<file path="src/rtl/spi_pkg.sv">
// Shared types for the SPI flash engine and the command arbiter in front of it.
package spi_pkg;

    localparam int ADDR_W = 24;
    localparam int DATA_W = 8;

    // Command set understood by spi_control; NONE means "no operation requested".
    typedef enum logic [2:0] {
        NONE  = 3'd0,
        READ  = 3'd1,
        WRITE = 3'd2,
        ERASE = 3'd3,
        END   = 3'd4
    } cmd_t;

    // Arbiter FSM states.
    typedef enum logic [1:0] {
        IDLE  = 2'd0,
        ISSUE = 2'd1,
        BUSY  = 2'd2,
        HALT  = 2'd3
    } arb_state_t;

    // A request only competes for the engine when it actually carries a command.
    function automatic logic is_live_cmd(input cmd_t c);
        return (c != NONE);
    endfunction

endpackage

</file>
<file path="src/rtl/spi_cmd_arbiter_rr.sv">
// Combinational round-robin picker: searches from ptr+1 (mod N) upward and
// returns the first asserted request as both an index and a one-hot vector.
module rr_arbiter #(
    parameter int N  = 2,
    parameter int IW = (N > 1) ? $clog2(N) : 1
) (
    input  logic [N-1:0]  i_req,
    input  logic [IW-1:0] i_ptr,
    output logic [N-1:0]  o_onehot,
    output logic [IW-1:0] o_idx,
    output logic          o_valid
);

    // Candidate k is the k-th position after the pointer, wrapping at N.
    logic [IW-1:0] w_cand [N];

    genvar gi;
    generate
        for (gi = 0; gi < N; gi++) begin : g_cand
            assign w_cand[gi] = IW'((32'(i_ptr) + 32'(gi) + 32'd1) % N);
        end
    endgenerate

    // Scan candidates from farthest to nearest so the nearest valid one wins last.
    always_comb begin
        o_valid = 1'b0;
        o_idx   = '0;
        for (int k = N - 1; k >= 0; k--) begin
            if (i_req[w_cand[k]]) begin
                o_valid = 1'b1;
                o_idx   = w_cand[k];
            end
        end
    end

    generate
        for (gi = 0; gi < N; gi++) begin : g_onehot
            assign o_onehot[gi] = o_valid && (o_idx == IW'(gi));
        end
    endgenerate

endmodule

</file>
<file path="src/rtl/spi_cmd_arbiter.sv">
// Shares one spi_control engine between N_REQ requesters. A winner is picked
// round-robin, its command/address are latched and held for the whole
// operation, its write byte is muxed to the engine, and it gets a single-cycle
// done pulse on completion. An END command parks the arbiter until reset.
module spi_cmd_arbiter
    import spi_pkg::*;
#(
    parameter int N_REQ = 2
) (
    input  logic              clk,
    input  logic              n_rst,
    input  logic [N_REQ-1:0]  req,
    input  cmd_t              req_cmd   [N_REQ],
    input  logic [ADDR_W-1:0] req_addr  [N_REQ],
    input  logic [DATA_W-1:0] req_wdata [N_REQ],
    output logic [N_REQ-1:0]  gnt,
    output logic [N_REQ-1:0]  done,
    output logic [DATA_W-1:0] rd_data,
    output logic [ADDR_W-1:0] rd_addr,
    output logic              halted,
    output cmd_t              spi_cmd,
    output logic [ADDR_W-1:0] spi_addr_in,
    output logic [DATA_W-1:0] spi_data_in,
    input  logic              spi_cmd_done,
    input  logic [ADDR_W-1:0] spi_addr_out,
    input  logic [DATA_W-1:0] spi_data_out,
    input  logic              spi_f_done
);

    localparam int IDX_W = (N_REQ > 1) ? $clog2(N_REQ) : 1;

    arb_state_t        r_state, r_state_next;
    cmd_t              r_spi_cmd, r_spi_cmd_next;
    logic [ADDR_W-1:0] r_spi_addr, r_spi_addr_next;
    logic [N_REQ-1:0]  r_gnt, r_gnt_next;
    logic [N_REQ-1:0]  r_done, r_done_next;
    logic              r_halted, r_halted_next;
    logic [IDX_W-1:0]  r_owner, r_owner_next;
    logic [IDX_W-1:0]  r_ptr, r_ptr_next;

    logic [N_REQ-1:0]  w_valid;
    logic [N_REQ-1:0]  w_win_onehot;
    logic [IDX_W-1:0]  w_win_idx;
    logic              w_win_valid;

    // A request asking for NONE never competes.
    genvar gi;
    generate
        for (gi = 0; gi < N_REQ; gi++) begin : g_valid
            assign w_valid[gi] = req[gi] && is_live_cmd(req_cmd[gi]);
        end
    endgenerate

    rr_arbiter #(
        .N  (N_REQ),
        .IW (IDX_W)
    ) u_rr (
        .i_req    (w_valid),
        .i_ptr    (r_ptr),
        .o_onehot (w_win_onehot),
        .o_idx    (w_win_idx),
        .o_valid  (w_win_valid)
    );

    // State and output registers; reset puts req 0 first in the rotation.
    always_ff @(posedge clk or negedge n_rst) begin
        if (!n_rst) begin
            r_state    <= IDLE;
            r_spi_cmd  <= NONE;
            r_spi_addr <= '0;
            r_gnt      <= '0;
            r_done     <= '0;
            r_halted   <= 1'b0;
            r_owner    <= '0;
            r_ptr      <= IDX_W'(N_REQ - 1);
        end else begin
            r_state    <= r_state_next;
            r_spi_cmd  <= r_spi_cmd_next;
            r_spi_addr <= r_spi_addr_next;
            r_gnt      <= r_gnt_next;
            r_done     <= r_done_next;
            r_halted   <= r_halted_next;
            r_owner    <= r_owner_next;
            r_ptr      <= r_ptr_next;
        end
    end

    // Next-state logic: grant, wait for the engine to start, wait for it to finish.
    always_comb begin
        r_state_next    = r_state;
        r_spi_cmd_next  = r_spi_cmd;
        r_spi_addr_next = r_spi_addr;
        r_gnt_next      = r_gnt;
        r_done_next     = '0;
        r_halted_next   = r_halted;
        r_owner_next    = r_owner;
        r_ptr_next      = r_ptr;

        case (r_state)
            IDLE: begin
                if (w_win_valid && spi_cmd_done) begin
                    r_spi_cmd_next  = req_cmd[w_win_idx];
                    r_spi_addr_next = req_addr[w_win_idx];
                    r_gnt_next      = w_win_onehot;
                    r_owner_next    = w_win_idx;
                    r_ptr_next      = w_win_idx;
                    r_state_next    = ISSUE;
                end
            end
            ISSUE: begin
                // END never returns the engine to idle; completion is signalled by f_done.
                if (r_spi_cmd == END) begin
                    if (spi_f_done) begin
                        r_done_next   = r_gnt;
                        r_halted_next = 1'b1;
                        r_gnt_next    = '0;
                        r_state_next  = HALT;
                    end
                end else if (!spi_cmd_done) begin
                    r_state_next = BUSY;
                end
            end
            BUSY: begin
                // Dropping cmd on this edge beats the engine's next negedge sample,
                // so the same command cannot be started twice.
                if (spi_cmd_done) begin
                    r_spi_cmd_next = NONE;
                    r_gnt_next     = '0;
                    r_done_next    = r_gnt;
                    r_state_next   = IDLE;
                end
            end
            HALT: begin
                r_state_next = HALT;
            end
            default: begin
                r_state_next   = IDLE;
                r_spi_cmd_next = NONE;
                r_gnt_next     = '0;
            end
        endcase
    end

    assign gnt         = r_gnt;
    assign done        = r_done;
    assign halted      = r_halted;
    assign spi_cmd     = r_spi_cmd;
    assign spi_addr_in = r_spi_addr;
    assign spi_data_in = req_wdata[r_owner];
    assign rd_data     = spi_data_out;
    assign rd_addr     = spi_addr_out;

endmodule

</file>
<file path="config.mk">
export PLATFORM = ihp-sg13g2
export DESIGN_NAME = spi_cmd_arbiter
export DESIGN_NICKNAME = d
export VERILOG_FILES = /design/src/rtl/spi_pkg.sv /design/src/rtl/spi_cmd_arbiter_rr.sv /design/src/rtl/spi_cmd_arbiter.sv
export SDC_FILE = /design/constraint.sdc
export NUM_CORES = 1
export LEC_CHECK = 0
export ABC_AREA = 1
export ABC_CLOCK_PERIOD_IN_PS = 800
export CORE_ASPECT_RATIO = 1.25
export CORE_MARGIN = 22
export CORE_UTILIZATION = 58
export CTS_BUF_LIST = sg13g2_buf_8
export DETAILED_ROUTE_END_ITERATION = 7
export DONT_BUFFER_PORTS = 1
export PLACE_DENSITY = 0.77
export SETUP_SLACK_MARGIN = 0.4
export SLEW_MARGIN = 20
export SYNTH_ARGS = -nofsm -noshare
export SYNTH_HDL_FRONTEND = slang
export SYNTH_SLANG_ARGS = --single-unit
</file>
<file path="constraint.sdc">
create_clock -name clk -period 0.8 [get_ports clk]
set_input_delay 0.04 -clock clk [delete_from_list [all_inputs] [get_ports clk]]
set_output_delay 0.04 -clock clk [all_outputs]
set_load 0.02 [all_outputs]
</file>
==> flow_summary.json, run 1 <==
{
  "cts.clk_slew.worst_paths_ns": 0.03,
  "power_mw": 7.952,
  "grt_pass1_wl_um": 12730,
  "drv_fanout": 0,
  "ys_ff_latch": 36,
  "root_buffer": "buf_8",
  "regArea_um2": 1825,
  "setup_slack_ns": -0.1106,
  "hold_path.class": "in -> async",
  "fmax_mhz": 1098,
  "utilization": 0.6911,
  "drv_slew": 0,
  "syn_to_final_growth_pct": 14.26,
  "slew_headroom": 0.9363,
  "dieWidth_um": 119.5,
  "r2r_slack_ns": -0.11,
  "synth.avg_cell_area_um2": 13.43,
  "gp_congestion": 0.5631,
  "grt_pass1_vias": 1729,
  "finalCritPeriodShare": 1.138,
  "critical_path_class": "reg -> reg",
  "multiInputGateArea_um2": 1745,
  "tightest_slew_ns": 0.1597,
  "clock-skew-final_ns": 0.005030,
  "dieArea_um2": 16540,
  "dr.pass1.iters": 4,
  "critPathMaxStageDelay_ns": 0.19,
  "synth_cell_type_count": 21,
  "port_buffers": 0,
  "violations": "hold timing, setup timing",
  "maxCapViolations": 0,
  "cp_data_required_time_ns": 0.85,
  "cp_slowest_cell": "dfrbpq_2",
  "highest_layer": "Metal4",
  "clk_latency_ns": 0.17,
  "r2r-start": "r_state[0]$_DFFE_PN0P_",
  "drc": 0,
  "ys_seq_area_frac": 0.4265,
  "post_drt_wl_per_cell_um": 26.59,
  "n_fill_cell": 355,
  "htreeDepth": 3,
  "nets": 436,
  "std_cell_rows": 24,
  "clkSinkCount": 36,
  "rsz0062_at_grt": "true",
  "coreArea_um2": 6837,
  "die_y_um": 138.4,
  "fin_crit_ns": 0.9106,
  "timing.rr.end": "spi_addr_in[15]$_DFFE_PN0P_",
  "hold_viol": 36,
  "end_kind": "register",
  "io_pins": 180,
  "synth_area_leader_cell": "dfrbpq_1",
  "grt_usage": 0.07310,
  "drtAntennaViolNets": 0,
  "drt-vias-per-instance": 5.351,
  "critPathLaunchType": "register",
  "dp_hpwl_um": 7302,
  "status": "complete, but fails checks",
  "cts_tree": "built",
  "total_leakage_power_nw": 163.4,
  "rr_worst_depth": 7,
  "vias": 1782,
  "drtIter0Drc": 96,
  "path_buf_inv": 3,
  "metal3_length_um": 3265,
  "dp_slack_ns": -0.1246,
  "finalInstanceArea_um2": 4725,
  "yosysWarnings": 1,
  "clockBufferDepth": 2,
  "grt.overflow.total": 0,
  "synth_area_um2": 4135,
  "ir_drop_mv": 13.86,
  "synthCells": 308,
  "wl_metal2_um": 5427,
  "diodes": 0,
  "drt_wl_total_um": 8853,
  "cts_buffers": 9,
  "antenna_found_initial": 0,
  "synth_fp_nets": 416,
  "grt_max_degree": 37,
  "path_cells": "nor2_2 -> nand3_1 -> buf_2 -> buf_8 -> buf_8 -> nand2_1 -> nand2_1",
  "start_util": 0.6048,
  "wl_metal4_um": 161,
  "p_per_area_nw_per_um2": 1683,
  "holdWs_ns": -0.02618,
  "drive_gt1_frac": 0.3844,
  "arrival_ns": 0.96,
  "setup_viol": 33,
  "crit_family": "simple AND/OR/NAND/NOR gates",
  "synth_area_leaders": "dfrbpq_1 (43%), nand2_1 (18%), nand2_2 (6.1%)",
  "crit_path_max_fanout": 7,
  "dpl_cell_area_um2": 4173,
  "tap_cells": 0,
  "synth_top_area_share": 0.4265
}
-- layer usage --
layer / vias up / global-route usage
Metal4: 0 / 0.0005663
Metal3: 27 / 0.09886
Metal5: - / 0
Metal1: 986 / -
Metal2: 769 / 0.2055
-- state kept, by name (all words and copies together), names as in the netlist --
| register | flops |
|---|---|
| halted | 1 |
| spi_addr_in | 24 |
| r_owner | 1 |
| r_state | 2 |
| done | 2 |
| r_ptr | 1 |
| spi_cmd | 3 |
| gnt | 2 |
-- worst register-to-register path, delay by kind of cell (launching register included) --
| family | cells | stage delay [ns] |
|---|---|---|
| flip-flops | 1 | 0.19 |
| buffers and inverters | 3 | 0.29 |
| AND/OR/NAND/NOR | 4 | 0.31 |
-- synth_stat cells, drive strengths merged --
| master | n |
|---|---|
| dfrbpq | 36 |
| nor4 | 1 |
| nor3 | 2 |
| buf | 44 |
| nand3 | 14 |
| nor2 | 8 |
| nand2 | 125 |
| o21ai | 27 |
| nand2b | 1 |
| nor2b | 4 |
| mux2 | 8 |
| inv | 36 |
| a21oi | 1 |
| or2 | 1 |
-- worst max path at each step --
stage / start / end / slack (ns) / cells after the start
finish: r_state[0]$_DFFE_PN0P_ / spi_addr_in[15]$_DFFE_PN0P_ / -0.11 / 7
detailed placement: r_ptr$_DFFE_PN1P_ / spi_addr_in[1]$_DFFE_PN0P_ / -0.12 / 8
global placement: r_ptr$_DFFE_PN1P_ / spi_addr_in[2]$_DFFE_PN0P_ / -0.08 / 8
CTS: r_state[1]$_DFFE_PN0P_ / spi_addr_in[6]$_DFFE_PN0P_ / -0.09 / 7
floorplan: r_ptr$_DFFE_PN1P_ / spi_addr_in[10]$_DFFE_PN0P_ / -0.02 / 9
global route: r_state[1]$_DFFE_PN0P_ / r_state[0]$_DFFE_PN0P_ / -0.19 / 9
-- stage by stage --
stage | TNS [ns] | std cells
2_1_floorplan | -0.5648 | 308
3_3_place_gp | -1.309 | 302
3_5_place_dp | -2.304 | 302
4_1_cts | -2.298 | 327
5_1_grt | -5.055 | 333
6_report | -2.992 | 333
-- final cells by class --
class	instances	area share
Clock buffer	9	0.04493
Clock inverter	7	0.008065
Inverter	36	0.04455
Multi-Input combinational cell	192	0.3694
Sequential cell	36	0.3863
Timing Repair Buffer	53	0.1467
-- cell families (layout without fill, tap and decap cells) --
group / count (synthesis) / count (layout) / synth area share
AOI/OAI and AO/OA: 28 / 28 / 0.06143
buffers and inverters: 80 / 105 / 0.1707
DFF: 36 / 36 / 0.4265
muxes: 8 / 8 / 0.03510
and+or+nand+nor: 156 / 156 / 0.3063
-- report_power, final --
part | internal (mW) | switching, mW
sequential | 3.64 | 0.708
combinational | 1.20 | 1.06
clock | 0.851 | 0.497
total | 5.68 | 2.27
-- cells in the final DEF (no fill, tap or decap) --
master	netlist	layout
nand2b_1	1	1
mux2_2	0	8
dfrbpq_1	36	2
inv_1	35	37
or2_1	1	1
buf_1	33	23
nand2_1	102	92
inv_4	0	1
nor2_1	6	1
buf_2	2	10
o21ai_1	27	27
inv_2	1	5
a21oi_1	1	1
nand2_2	23	33
dfrbpq_2	0	34
nand3_1	14	14
nor2_2	2	7
buf_8	3	25
nor3_1	2	2
nor4_2	0	1
nor2b_1	4	4
buf_4	3	4
-- timing repair --
item / CTS / global route
setup endpoints to repair: 76 / 76
pin swaps: 2 / 4
setup buffers: 9 / 6
endpoints found under the hold margin: 27 / 36
gates resized for setup: 41 / 14
Note: power is estimated with default switching activity, not from simulation.
==> run 2, diff against run 1 <==
ABC_AREA = unset   (was 1)
ABC_CLOCK_PERIOD_IN_PS = 870   (was 800)
CORE_MARGIN = 25   (was 22)
CORE_UTILIZATION = 64   (was 58)
PLACE_DENSITY = 0.81   (was 0.77)
clock period = 0.87 ns   (was 0.8 ns; I/O delays follow)
==> flow_summary.json, run 2 <==
{
  "timing.rr.end": "spi_addr_in[7]$_DFFE_PN0P_",
  "synth_fp_nets": 299,
  "arrival_ns": 1.17,
  "synth_cell_type_count": 28,
  "cts_buffers": 9,
  "n_fill_cell": 227,
  "drtIter0Drc": 144,
  "maxCapViolations": 0,
  "drc": 0,
  "critPathLaunchType": "register",
  "synthCells": 191,
  "post_drt_wl_per_cell_um": 47.14,
  "dp.cells": 181,
  "nets": 312,
  "drv_slew": 0,
  "clkSinkCount": 36,
  "r2r-start": "r_ptr$_DFFE_PN1P_",
  "cts_tree": "built",
  "root_buffer": "buf_8",
  "synth_top_area_share": 0.4728,
  "dieArea_um2": 16010,
  "grt_pass1_wl_um": 13170,
  "path_cells": "nor2b_2 -> a221oi_1 -> buf_2 -> buf_8 -> mux2_2 -> mux2_1",
  "cp_data_required_time_ns": 0.91,
  "cts_hold_buf": 1,
  "rr_worst_depth": 6,
  "synth_area_leader_cell": "dfrbpq_1",
  "coreArea_um2": 5628,
  "rsz0062_at_grt": "true",
  "clockBufferDepth": 2,
  "grt_pass1_vias": 1565,
  "io_pins": 180,
  "drive_gt1_frac": 0.4306,
  "crit_path_max_fanout": 5,
  "hold_viol": 39,
  "dp_hpwl_um": 7581,
  "syn_to_final_growth_pct": 14.64,
  "start_util": 0.6628,
  "cp_slowest_cell": "a221oi_1",
  "vias": 1490,
  "layout_common_cells": "mux2_1 (44), dfrbpq_2 (33), buf_8 (19)",
  "fmax_mhz": 885.1,
  "violations": "hold timing, setup timing",
  "drtAntennaViolNets": 0,
  "grt_max_degree": 37,
  "finalCritPeriodShare": 1.299,
  "largest_reg_flops": 24,
  "mostFrequentLayoutCell": "mux2_1",
  "finalNonFillerCells": 209,
  "grt_usage": 0.08019,
  "ir_drop_mv": 9.543,
  "crit_family": "multiplexers",
  "status": "complete, but fails checks",
  "holdWs_ns": -0.02516,
  "dr.pass1.iters": 4,
  "critical_path_class": "reg -> reg",
  "slew_headroom": 0.9228,
  "r2r_slack_ns": -0.26,
  "setup_viol": 30,
  "tightest_slew_ns": 0.1937,
  "synth.avg_cell_area_um2": 19.53,
  "die_y_um": 135.4,
  "htreeDepth": 3,
  "end_kind": "register",
  "ys_ff_latch": 36,
  "dp_slack_ns": -0.2630,
  "fin_crit_ns": 1.130,
  "drv_fanout": 0,
  "clock-skew-final_ns": 0.003320,
  "clk_latency_ns": 0.17,
  "yosysWarnings": 1,
  "port_buffers": 0,
  "gp_congestion": 0.7028,
  "synth_area_leaders": "dfrbpq_1 (47%), mux2_1 (25%), buf_1 (6.4%)",
  "total_leakage_power_nw": 125.0,
  "tap_cells": 0,
  "std_cell_rows": 22,
  "yosysMostFrequentCell": "mux2_1",
  "diodes": 0,
  "synth_area_um2": 3730,
  "startpoint": "r_ptr$_DFFE_PN1P_",
  "ys_seq_area_frac": 0.4728,
  "setup_slack_ns": -0.2598,
  "path_buf_inv": 2,
  "critPathMaxStageDelay_ns": 0.20,
  "antenna_found_initial": 0,
  "yosys_most_used_dff": "dfrbpq_1",
  "synth_common_cells": "mux2_1 (52), dfrbpq_1 (36), buf_1 (33)",
  "dieWidth_um": 118.3,
  "drt_wl_total_um": 9852,
  "cts.clk_slew.worst_paths_ns": 0.03,
  "grt.overflow.total": 0,
  "p_per_area_nw_per_um2": 1788,
  "hold_path.class": "in -> async",
  "drt-vias-per-instance": 7.129
}
run 2: cell type report:
type | count | area, µm² | area share
Sequential cell | 36 | 1823 | 0.4264
Clock buffer | 9 | 212.3 | 0.04964
Clock inverter | 7 | 38.10 | 0.008910
Timing Repair Buffer | 41 | 580.6 | 0.1358
Inverter | 7 | 39.92 | 0.009334
Multi-Input combinational cell | 109 | 1582 | 0.3700
run 2: worst max path at each step:
stage | endpoint | cells after the start
final | spi_addr_in[7]$_DFFE_PN0P_ | 6
after global routing | spi_addr_in[7]$_DFFE_PN0P_ | 6
after global placement | spi_addr_in[5]$_DFFE_PN0P_ | 6
after detailed placement | spi_addr_in[11]$_DFFE_PN0P_ | 6
after floorplan | spi_addr_in[18]$_DFFE_PN0P_ | 7
after CTS | spi_addr_in[5]$_DFFE_PN0P_ | 6
run 2: layer usage:
metal,vias up,wire [µm],global-route usage
Metal1,700,-,-
Metal2,739,5152,0.1953
Metal3,49,4374,0.1318
Metal4,2,288,0
Metal5,-,37,0.001362
run 2: kinds of logic after synthesis:
| kind of cell | synth area share |
|---|---|
| buf+inv | 0.1133 |
| mux | 0.2743 |
| simple gates | 0.08123 |
| compound gates | 0.05830 |
| flops | 0.4728 |
run 2: stage by stage:
| stage | power (mW) | util | cell area [µm²] | hold WS (ns) | TNS, ns |
|---|---|---|---|---|---|
| final | 7.647 | 0.7598 | 4277 | -0.02516 | -5.903 |
| after global routing | 7.977 | 0.7598 | 4277 | -0.02752 | -8.393 |
| after CTS | 7.483 | 0.7395 | 4162 | -0.01869 | -5.295 |
| after detailed placement | 5.806 | 0.6551 | 3687 | 0.08720 | -5.822 |
| after global placement | 5.724 | 0.6551 | 3687 | 0.08720 | -4.583 |
| after floorplan | 5.367 | - | 3769 | 0.1376 | -4.695 |
run 2: where the power goes:
part	internal [mW]	switching (mW)
registers	3.48	0.748
logic	1.32	0.833
clock network	0.783	0.477
total	5.59	2.06
run 2: worst reg2reg max path, delay by kind of cell, from the launching register on:
family                 cells  stage delay, ns
AND/OR/NAND/NOR            1            0.04
flip-flops                 1            0.19
buffers and inverters      2            0.27
AO/OA/AOI/OAI              1            0.20
multiplexers               2            0.31
run 2: what timing repair did:
action | CTS | global route
endpoints found under the setup margin | 56 | 68
setup buffers | 5 | 6
pin swaps | 6 | 5
resized for setup | 32 | 30
endpoints found under the hold margin | 37 | 21
==> run 3, diff against run 2 <==
CELL_PAD_IN_SITES_DETAIL_PLACEMENT = 1   (was unset)
CELL_PAD_IN_SITES_GLOBAL_PLACEMENT = 1   (was unset)
CORE_UTILIZATION = 47   (was 64)
==> flow_summary.json, run 3 (synthesis gave the netlist of run 2 again) <==
{
  "status": "complete, but fails checks",
  "violations": "hold timing, setup timing",
  "std_cell_rows": 25,
  "startpoint": "r_ptr$_DFFE_PN1P_",
  "htreeDepth": 3,
  "dr.pass1.iters": 4,
  "finalInstanceArea_um2": 4489,
  "drv_slew": 0,
  "grt_pass1_wl_um": 15370,
  "diodes": 0,
  "vias": 1609,
  "clkSinkCount": 36,
  "drive_gt1_frac": 0.4141,
  "layout_common_cells": "mux2_1 (44), dfrbpq_2 (33), buf_1 (32)",
  "clockBufferDepth": 2,
  "fmax_mhz": 881.6,
  "tightest_slew_ns": 0.1859,
  "p_per_area_nw_per_um2": 1768,
  "dp_hpwl_um": 8396,
  "grt.overflow.total": 0,
  "crit_path_max_fanout": 7,
  "hold_viol": 38,
  "post_drt_wl_per_cell_um": 49.47,
  "cp_slowest_cell": "dfrbpq_2",
  "slew_headroom": 0.9259,
  "arrival_ns": 1.18,
  "fin_crit_ns": 1.134,
  "grt_pass1_vias": 1665,
  "clk_latency_ns": 0.17,
  "regArea_um2": 1823,
  "holdWs_ns": -0.02880,
  "critPathMaxStageDelay_ns": 0.19,
  "cts.clk_slew.worst_paths_ns": 0.03,
  "multiInputGateArea_um2": 1593,
  "start_util": 0.4984,
  "setup_viol": 34,
  "path_cells": "nor2b_2 -> a221oi_1 -> buf_2 -> buf_8 -> buf_2 -> mux2_1 -> mux2_1",
  "dieArea_um2": 19400,
  "n_fill_cell": 446,
  "die_y_um": 149.6,
  "critical_path_class": "reg -> reg",
  "drtAntennaViolNets": 0,
  "setup_slack_ns": -0.2643,
  "antenna_found_initial": 0,
  "grt_usage": 0.07636,
  "dpl_cell_area_um2": 3732,
  "mostFrequentLayoutCell": "mux2_1",
  "nets": 330,
  "ir_drop_mv": 11.54,
  "total_leakage_power_nw": 205.9,
  "drtIter0Drc": 121,
  "clock-skew-final_ns": 0.004449,
  "r2r-start": "r_ptr$_DFFE_PN1P_",
  "gp_congestion": 0.6815,
  "syn_to_final_growth_pct": 20.33,
  "port_buffers": 0,
  "end_kind": "register",
  "power_mw": 7.935,
  "drt-vias-per-instance": 7.088,
  "grt_max_degree": 37,
  "hold_path.class": "in -> async",
  "drc": 0,
  "dieWidth_um": 129.7,
  "cp_data_required_time_ns": 0.92,
  "largest_reg_flops": 24,
  "maxCapViolations": 0,
  "cts_buffers": 9,
  "io_pins": 180,
  "coreArea_um2": 7484,
  "finalCritPeriodShare": 1.304,
  "critPathLaunchType": "register",
  "drt_wl_total_um": 11230,
  "tap_cells": 0,
  "rsz0062_at_grt": "true",
  "drv_fanout": 0,
  "root_buffer": "buf_8",
  "cts_tree": "built"
}
run 3: cell count changes in the layout (fill, tap and decap cells not counted):
cell           before  now
dlygate4sd3_1       1    0
a21oi_2             0    1
a21oi_1             4    3
buf_16              2    4
buf_4               2    0
nand2b_1            6    5
buf_1              15   32
nand2b_2            0    1
buf_2              11   12
buf_8              19   20
run 3: final timing paths:
path / cells past startpoint / slack, ns / to
max in group asynchronous: 0 / 0.87 / spi_addr_in[16]$_DFFE_PN0P_
worst min-delay path: 0 / -0.03 / spi_addr_in[0]$_DFFE_PN0P_
worst max register to register: 7 / -0.26 / spi_addr_in[4]$_DFFE_PN0P_
worst max-delay path: 7 / -0.26 / spi_addr_in[4]$_DFFE_PN0P_
worst min register to register: 2 / 0.34 / done[1]$_DFF_PN0_
min in group clk: 2 / -0.02 / r_state[0]$_DFFE_PN0P_
run 3: through the flow:
step	setup TNS, ns	utilization	instances	worst slack, ns
after floorplan	-4.695	-	191	-0.2022
after global placement	-4.462	0.4987	179	-0.2294
after detailed placement	-6.299	0.4987	179	-0.3076
after CTS	-4.813	0.5818	216	-0.1986
after global routing	-8.537	0.5998	227	-0.3056
final	-6.632	0.5998	227	-0.2643
run 3: cell type report:
class,instances,share of cell area
Multi-Input combinational cell,109,0.3549
Sequential cell,36,0.4062
Clock inverter,7,0.008488
Inverter,7,0.008892
Clock buffer,9,0.04729
Timing Repair Buffer,59,0.1742
run 3: routing by layer:
metal,GRT usage,wire length [µm]
Metal2,0.2063,6327
Metal3,0.1091,4575
Metal4,0.003860,326
Metal5,0,0
run 3: critical path: cells and delay by family (launching register included):
family                 cells  cell delay (ns)
buffers and inverters      3             0.30
DFF                        1             0.19
and+or+nand+nor            1             0.04
AOI/OAI and AO/OA          1             0.17
muxes                      2             0.31
run 3: power breakdown:
group | internal (mW) | switching, mW | total [mW]
Combinational | 1.48 | 0.928 | 2.41
Clock | 0.783 | 0.492 | 1.28
Sequential | 3.48 | 0.769 | 4.25
Total | 5.74 | 2.19 | 7.93
run 3: timing repair:
item                       4_1_cts  5_1_grt
pin swaps                        9        8
hold endpoints to repair        36       38
setup endpoints to repair       62       60
setup buffers                   21       11
gates resized for setup         45       23
